===== src/rtl/mac_learn_table.sv =====
`default_nettype none
// ============================================================================
// Module      : mac_learn_table
// Description : Forwarding decision stage. It learns the binding between a
//               source MAC and its ingress port, looks up the destination MAC
//               and returns an egress port mask. The table is fully
//               associative, uses round-robin replacement and tick-based aging.
// Revision    : 1.0 - initial release
// ============================================================================
module mac_learn_table #(
  parameter int NUM_PORTS   = 4,
  parameter int TABLE_DEPTH = 8,
  parameter int AGE_MAX     = 3
) (
  input  logic                           switch_clk,
  input  logic                           switch_rst_n,
  input  logic                           req_valid,
  output logic                           req_ready,
  input  logic [47:0]                    req_dst_mac,
  input  logic [47:0]                    req_src_mac,
  input  logic [$clog2(NUM_PORTS)-1:0]   req_port,
  input  logic                           age_tick,
  output logic                           resp_valid,
  input  logic                           resp_ready,
  output logic [NUM_PORTS-1:0]           resp_port_mask,
  output logic                           resp_hit,
  output logic [$clog2(TABLE_DEPTH):0]   num_entries
);

  localparam int         PW      = $clog2(NUM_PORTS);
  localparam int         IW      = $clog2(TABLE_DEPTH);
  localparam int         CW      = IW + 1;
  localparam logic [7:0] AGE_LIM = 8'(AGE_MAX);
  // Bit 40 is the group bit: the LSB of the first byte on the wire.
  localparam int         MC_BIT  = 40;

  typedef enum logic [1:0] {
    S_IDLE   = 2'd0,
    S_LOOKUP = 2'd1,
    S_LEARN  = 2'd2,
    S_RESP   = 2'd3
  } state_e;

  state_e state_q, state_d;

  // Captured request header
  logic [47:0]          dst_q, src_q;
  logic [PW-1:0]        inport_q;

  // LOOKUP-time results, consumed in LEARN
  logic                 dst_hit_q;
  logic [PW-1:0]        dst_port_q;
  logic                 src_hit_q;
  logic [IW-1:0]        src_idx_q;

  // Table storage
  logic [TABLE_DEPTH-1:0] valid_q, valid_d;
  logic [47:0]            mac_q  [TABLE_DEPTH];
  logic [47:0]            mac_d  [TABLE_DEPTH];
  logic [PW-1:0]          port_q [TABLE_DEPTH];
  logic [PW-1:0]          port_d [TABLE_DEPTH];
  logic [7:0]             age_q  [TABLE_DEPTH];
  logic [7:0]             age_d  [TABLE_DEPTH];
  logic [IW-1:0]          rr_q, rr_d;

  // Response registers
  logic [NUM_PORTS-1:0] mask_q, mask_d;
  logic                 hit_q, hit_d;
  logic [CW-1:0]        num_q, num_d;

  // Lookup / allocation wires
  logic                 w_dst_hit;
  logic [PW-1:0]        w_dst_port;
  logic                 w_src_hit;
  logic [IW-1:0]        w_src_idx;
  logic                 w_free_found;
  logic [IW-1:0]        w_free_idx;
  logic                 w_learn_en;
  logic [IW-1:0]        w_learn_idx;
  logic                 w_rr_adv;
  logic [NUM_PORTS-1:0] w_flood;
  logic [NUM_PORTS-1:0] w_onehot;

  // FSM state register
  always_ff @(posedge switch_clk or negedge switch_rst_n) begin
    if (!switch_rst_n) state_q <= S_IDLE;
    else               state_q <= state_d;
  end

  // FSM next state and handshake outputs
  always_comb begin
    state_d    = state_q;
    req_ready  = 1'b0;
    resp_valid = 1'b0;
    case (state_q)
      S_IDLE: begin
        req_ready = 1'b1;
        if (req_valid) state_d = S_LOOKUP;
      end
      S_LOOKUP: state_d = S_LEARN;
      S_LEARN:  state_d = S_RESP;
      S_RESP: begin
        resp_valid = 1'b1;
        if (resp_ready) state_d = S_IDLE;
      end
      default: state_d = S_IDLE;
    endcase
  end

  // Capture the header on acceptance and the lookup results one cycle later
  always_ff @(posedge switch_clk or negedge switch_rst_n) begin
    if (!switch_rst_n) begin
      dst_q      <= '0;
      src_q      <= '0;
      inport_q   <= '0;
      dst_hit_q  <= 1'b0;
      dst_port_q <= '0;
      src_hit_q  <= 1'b0;
      src_idx_q  <= '0;
    end else begin
      if (state_q == S_IDLE && req_valid) begin
        dst_q    <= req_dst_mac;
        src_q    <= req_src_mac;
        inport_q <= req_port;
      end
      if (state_q == S_LOOKUP) begin
        dst_hit_q  <= w_dst_hit;
        dst_port_q <= w_dst_port;
        src_hit_q  <= w_src_hit;
        src_idx_q  <= w_src_idx;
      end
    end
  end

  // Parallel compare against all valid entries; lowest index wins on ties
  always_comb begin
    w_dst_hit    = 1'b0;
    w_dst_port   = '0;
    w_src_hit    = 1'b0;
    w_src_idx    = '0;
    w_free_found = 1'b0;
    w_free_idx   = '0;
    for (int i = TABLE_DEPTH - 1; i >= 0; i--) begin
      if (valid_q[i] && mac_q[i] == dst_q) begin
        w_dst_hit  = 1'b1;
        w_dst_port = port_q[i];
      end
      if (valid_q[i] && mac_q[i] == src_q) begin
        w_src_hit = 1'b1;
        w_src_idx = IW'(i);
      end
      if (!valid_q[i]) begin
        w_free_found = 1'b1;
        w_free_idx   = IW'(i);
      end
    end
  end

  // Learn target: refresh on hit, else first free slot, else round-robin victim.
  // The free slot is evaluated in LEARN so entries aged out meanwhile are reused.
  always_comb begin
    w_learn_en  = (state_q == S_LEARN) && !src_q[MC_BIT];
    w_learn_idx = src_hit_q ? src_idx_q : (w_free_found ? w_free_idx : rr_q);
    w_rr_adv    = w_learn_en && !src_hit_q && !w_free_found;
  end

  // Table next state: a learn write to an entry overrides its aging
  always_comb begin
    valid_d = valid_q;
    mac_d   = mac_q;
    port_d  = port_q;
    age_d   = age_q;
    rr_d    = rr_q;
    for (int e = 0; e < TABLE_DEPTH; e++) begin
      if (w_learn_en && w_learn_idx == IW'(e)) begin
        valid_d[e] = 1'b1;
        mac_d[e]   = src_q;
        port_d[e]  = inport_q;
        age_d[e]   = '0;
      end else if (age_tick && valid_q[e]) begin
        if (age_q[e] + 8'd1 >= AGE_LIM) begin
          valid_d[e] = 1'b0;
          age_d[e]   = '0;
        end else begin
          age_d[e] = age_q[e] + 8'd1;
        end
      end
    end
    if (w_rr_adv) rr_d = rr_q + IW'(1);
  end

  // Table storage registers
  always_ff @(posedge switch_clk or negedge switch_rst_n) begin
    if (!switch_rst_n) begin
      valid_q <= '0;
      rr_q    <= '0;
      for (int e = 0; e < TABLE_DEPTH; e++) begin
        mac_q[e]  <= '0;
        port_q[e] <= '0;
        age_q[e]  <= '0;
      end
    end else begin
      valid_q <= valid_d;
      rr_q    <= rr_d;
      for (int e = 0; e < TABLE_DEPTH; e++) begin
        mac_q[e]  <= mac_d[e];
        port_q[e] <= port_d[e];
        age_q[e]  <= age_d[e];
      end
    end
  end

  // Forwarding decision from the LOOKUP-time results, held through RESP
  always_comb begin
    w_flood  = ~(NUM_PORTS'(1) << inport_q);
    w_onehot = NUM_PORTS'(1) << dst_port_q;
    mask_d   = mask_q;
    hit_d    = hit_q;
    if (state_q == S_LEARN) begin
      if (dst_q[MC_BIT]) begin
        mask_d = w_flood;
        hit_d  = 1'b0;
      end else if (dst_hit_q) begin
        mask_d = (dst_port_q == inport_q) ? '0 : w_onehot;
        hit_d  = 1'b1;
      end else begin
        mask_d = w_flood;
        hit_d  = 1'b0;
      end
    end
  end

  // Popcount of valid bits, registered one cycle behind the table
  always_comb begin
    num_d = '0;
    for (int i = 0; i < TABLE_DEPTH; i++) num_d = num_d + CW'(valid_q[i]);
  end

  // Response and occupancy registers
  always_ff @(posedge switch_clk or negedge switch_rst_n) begin
    if (!switch_rst_n) begin
      mask_q <= '0;
      hit_q  <= 1'b0;
      num_q  <= '0;
    end else begin
      mask_q <= mask_d;
      hit_q  <= hit_d;
      num_q  <= num_d;
    end
  end

  assign resp_port_mask = mask_q;
  assign resp_hit       = hit_q;
  assign num_entries    = num_q;

endmodule
`default_nettype wire


===== config.mk =====
export PLATFORM = asap7
export DESIGN_NAME = mac_learn_table
export DESIGN_NICKNAME = d
export VERILOG_FILES = /design/src/rtl/mac_learn_table.sv
export SDC_FILE = /design/constraint.sdc
export NUM_CORES = 2
export LEC_CHECK = 0
export ABC_CLOCK_PERIOD_IN_PS = 570
export BUFFER_PORTS_ARGS = -buffer_cell BUFx4_ASAP7_75t_R
export CORE_UTILIZATION = 25
export CORNER = WC
export DETAILED_ROUTE_END_ITERATION = 10
export PLACE_DENSITY = 0.42
export SLEW_MARGIN = 20
export SYNTH_ARGS = -nofsm -noshare
export SYNTH_HDL_FRONTEND = slang
export SYNTH_SLANG_ARGS = --single-unit
export TNS_END_PERCENT = 10

===== constraint.sdc =====
# times in ps, capacitances in fF
create_clock -name switch_clk -period 570 [get_ports switch_clk]
set_input_delay 85.5 -clock switch_clk [delete_from_list [all_inputs] [get_ports switch_clk]]
set_output_delay 85.5 -clock switch_clk [all_outputs]
set_load 1 [all_outputs]

==> flow_summary_export.csv <==
group,metric,value,unit
outcome,status,"finished with violations",
outcome,violations,"negative setup slack",
clocking,clk_path_buf_depth,3,
worst_setup_path,r2r_start,"dst_q[35]$_DFFE_PN0P_",
clocking,root_buffer,"BUFx16f",
clocking,cts_made_buffers,37,
logic_synthesis,synth_area_leaders,"DFFASRHQNx1, XOR2x2, OA21x2, AO22x1, NAND2x1",
worst_setup_path,startpoint,"dst_q[35]$_DFFE_PN0P_",
sta,clock_skew,16.0,ps
worst_setup_path,cp_slowest_stage_delay,101,ps
worst_setup_path,worst_ep_arrival_time,769,ps
die,fp.dieH,46.3,um
route,wl_m4,3800,um
final_layout,fillers,9347,
worst_setup_path,critical_path_required,655,ps
sta,timing.fmax,1460,MHz
logic_synthesis,synth_top_area_share,0.420,
place,dpl.hpwl,21300,um
worst_setup_path,cp_cell_sequence,"BUFx4f, XOR2x2, OR4x1, OR4x1, OR4x1, OR3x1, OA21x2, OA211x2, OR3x1, AOI21x1",
power,ir_drop,4260,uV
route,wire_per_inst,4.97,um
final_layout,final_cell_mix,"BUFx2, DFFASRHQNx1, TIEHIx1, OA21x2, INVx1",
route,first_iter_violations,1016,
die,core_area,1950,um^2
sta,setup_ws,-114,ps
logic_synthesis,ys_seq_area_frac,0.420,
clocking,cts_tree,"done",
final_layout,num-nets-final,5083,
sta,min_period,684,ps
global_routing,grt_pass1_vias,36100,
route,ant_nets,0,
route,dr.pass1.iters,5,
clocking,clock-sinks,543,
sta,rsz0062_at_grt,"true",
logic_synthesis,async_flop_share,1.00,
worst_setup_path,critical_path_cell_count,10,
place,io_buffers,113,
final_layout,antennaDiodeCount,0,
route,remaining_drc_errors,0,
logic_synthesis,synth.largest_area_cell,"DFFASRHQNx1",
die,pin_count,114,
sta,slew_violations,0,
logic_synthesis,syn_area,490,um^2
final_layout,instances_no_fill,5413,
sta,min_period_over_period,1.20,
route,vias,47200,
global_routing,grt_pass1_wl,33500,um
worst_setup_path,startpoint_type,"flip-flop",
final_layout,multi_input_area,254,um^2
worst_setup_path,reg2reg_to,"dst_port_q[0]$_DFFE_PN0P_",
worst_setup_path,crit_buf_inv,1,
job,cap_viol_max_count,0,
worst_setup_path,crit_family,"simple AND/OR/NAND/NOR gates",
logic_synthesis,syn_area_per_cell,0.147,um^2
die,dieArea,2140,um^2
sta,hold_viol_final,0,
power,powerDensity,10100,nW/um^2
worst_setup_path,rr_worst_depth,10,
worst_setup_path,endpoint,"dst_port_q[0]$_DFFE_PN0P_",
die,start_util,0.252,
worst_setup_path,critPathMostFrequentCell,"OR4x1",
route,wl,26900,um
logic_synthesis,synthCells,3322,
final_layout,syn_to_final_growth,34.3,%
worst_setup_path,cp_max_fo,10,
global_routing,grt.overflow.total,0,
clocking,path_clk_slew,22,ps
logic_synthesis,ys_ff_latch,543,
sta,holdWs,19.4,ps
sta,max_slew_margin,0.273,
logic_synthesis,yosysUniqueCellTypes,42,
min_path,hold_class,"primary input to flip-flop",
place,finalWeightedCongestion,0.714,
sta,worstMarginPinSlew,233,ps
clocking,clk_latency,126,ps
route,wl_m2,9340,um
die,die-width,46.3,um
worst_setup_path,r2r_slack,-114,ps
die,rows,163,
final_layout,drive_above_1_share,0.449,
power,p_leak,7450,nW
worst_setup_path,crit_type,"flip-flop to flip-flop",
sta,setup_viol,426,
clocking,htreeDepth,2,
worst_setup_path,cp-end-kind,"flip-flop",
route,via_per_inst,8.72,
global_routing,grt.total_usage,0.144,
place,dp.cells,5175,
worst_setup_path,slowest_stage,"DFFASRHQNx1",
logic_synthesis,yosys_warnings,1,
final_layout,layout_commonest_cell,"BUFx2",
final_layout,ff_latch_area,206,um^2
logic_synthesis,ys.flop_type,"DFFASRHQNx1",
global_routing,grt_max_degree,59,
route,wl_m3,12600,um
logic make-up after synthesis:
logic type | Yosys count | synth area share
AOI/OAI and AO/OA | 1045 | 0.250
xor gates and xnor gates | 312 | 0.102
adders and majority gates | 4 | 0.00167
buffers and inverters | 591 | 0.0697
DFF | 543 | 0.420
other | 1 | 0.0000893
and+or+nand+nor | 826 | 0.156
timing repair:
item                                   CTS  global route
pin swaps                               31            30
endpoints found under the hold margin  114             0
setup buffers                           41            15
gates cloned                            11             5
setup endpoints to repair              417           427
resized for setup                      133            75
hold buffers                            99             0
cells in the mapped netlist (all sizes together), types with 30 or more instances:
library cell and number:
DFFASRHQN 543, NAND2 377, OA21 375, INV 357, XOR2 291, AO22 259
BUF 234, OR4 180, AO21 146, NOR2 116, OAI22 80, AO221 74
AOI21 58, AND2 52, OR5 30
cell type report:
type,instances,share of cell area
Multi-Input combinational cell,2189,0.387
Sequential cell,543,0.313
Timing Repair Buffer,1305,0.191
Tie cell,543,0.0361
Clock buffer,51,0.0271
Inverter,357,0.0240
Tap cell,408,0.0181
Clock inverter,17,0.00373
power breakdown:
part / internal (W) / leakage [nW] / total, W / switching [W]
registers: 0.00116 / 1180 / 0.00146 / 0.000298
clock network: 0.000564 / 427 / 0.000946 / 0.000382
logic: 0.00203 / 5840 / 0.00425 / 0.00221
stage by stage:
stage / total power [W] / setup WS, ps / instance area (um^2) / setup TNS (ps) / utilization
after floorplan: 0.00363 / -48.1 / 516 / -6129 / -
after global placement: 0.00545 / -101 / 614 / -12060 / 0.315
after detailed placement: 0.00544 / -103 / 614 / -11357 / 0.315
after CTS: 0.00648 / -104 / 652 / -16779 / 0.335
after global routing: 0.00671 / -116 / 657 / -32558 / 0.338
final: 0.00666 / -114 / 657 / -25030 / 0.338
flip-flops by register name (all words and copies together), names as in the netlist:
| register | count |
|---|---|
| valid_q | 8 |
| age_q | 16 |
| resp_hit | 1 |
| dst_q | 48 |
| src_hit_q | 1 |
| inport_q | 2 |
| state_q | 2 |
| dst_port_q | 2 |
| num_entries | 4 |
| mac_q | 384 |
| dst_hit_q | 1 |
| rr_q | 3 |
| src_idx_q | 3 |
| resp_port_mask | 4 |
| src_q | 48 |
| port_q | 16 |
worst register-to-register path, stage delays in order, from the launching register on:
cell	delay (ps)
DFFASRHQNx1	101
BUFx4f	59
XOR2x2	66
OR4x1	52
OR4x1	60
OR4x1	63
OR3x1	69
OA21x2	40
OA211x2	62
OR3x1	53
AOI21x1	19
layer usage:
layer	part of all wire	track usage	up-vias
M1	-	-	14300
M2	0.35	0.312	27900
M3	0.47	0.288	4332
M4	0.14	0.0690	613
M5	0.039	0.0350	32
M6	0.0017	0.00114	7
M7	0.0017	0.00205	-
how the worst min path moves through the flow:
stage	cells past startpoint	to	slack, ps	from
4_1_cts	2	src_q[36]$_DFFE_PN0P_	1	req_src_mac[36]
3_3_place_gp	1	resp_port_mask[0]$_DFFE_PN0P_	83	resp_port_mask[0]$_DFFE_PN0P_
6_report	2	dst_q[0]$_DFFE_PN0P_	19	req_dst_mac[0]
2_1_floorplan	0	age_q[0]$_DFFE_PN0P_	57	switch_rst_n
5_1_grt	2	dst_q[0]$_DFFE_PN0P_	9	req_dst_mac[0]
3_5_place_dp	1	resp_port_mask[0]$_DFFE_PN0P_	84	resp_port_mask[0]$_DFFE_PN0P_
(Power assumes the default switching activity.)
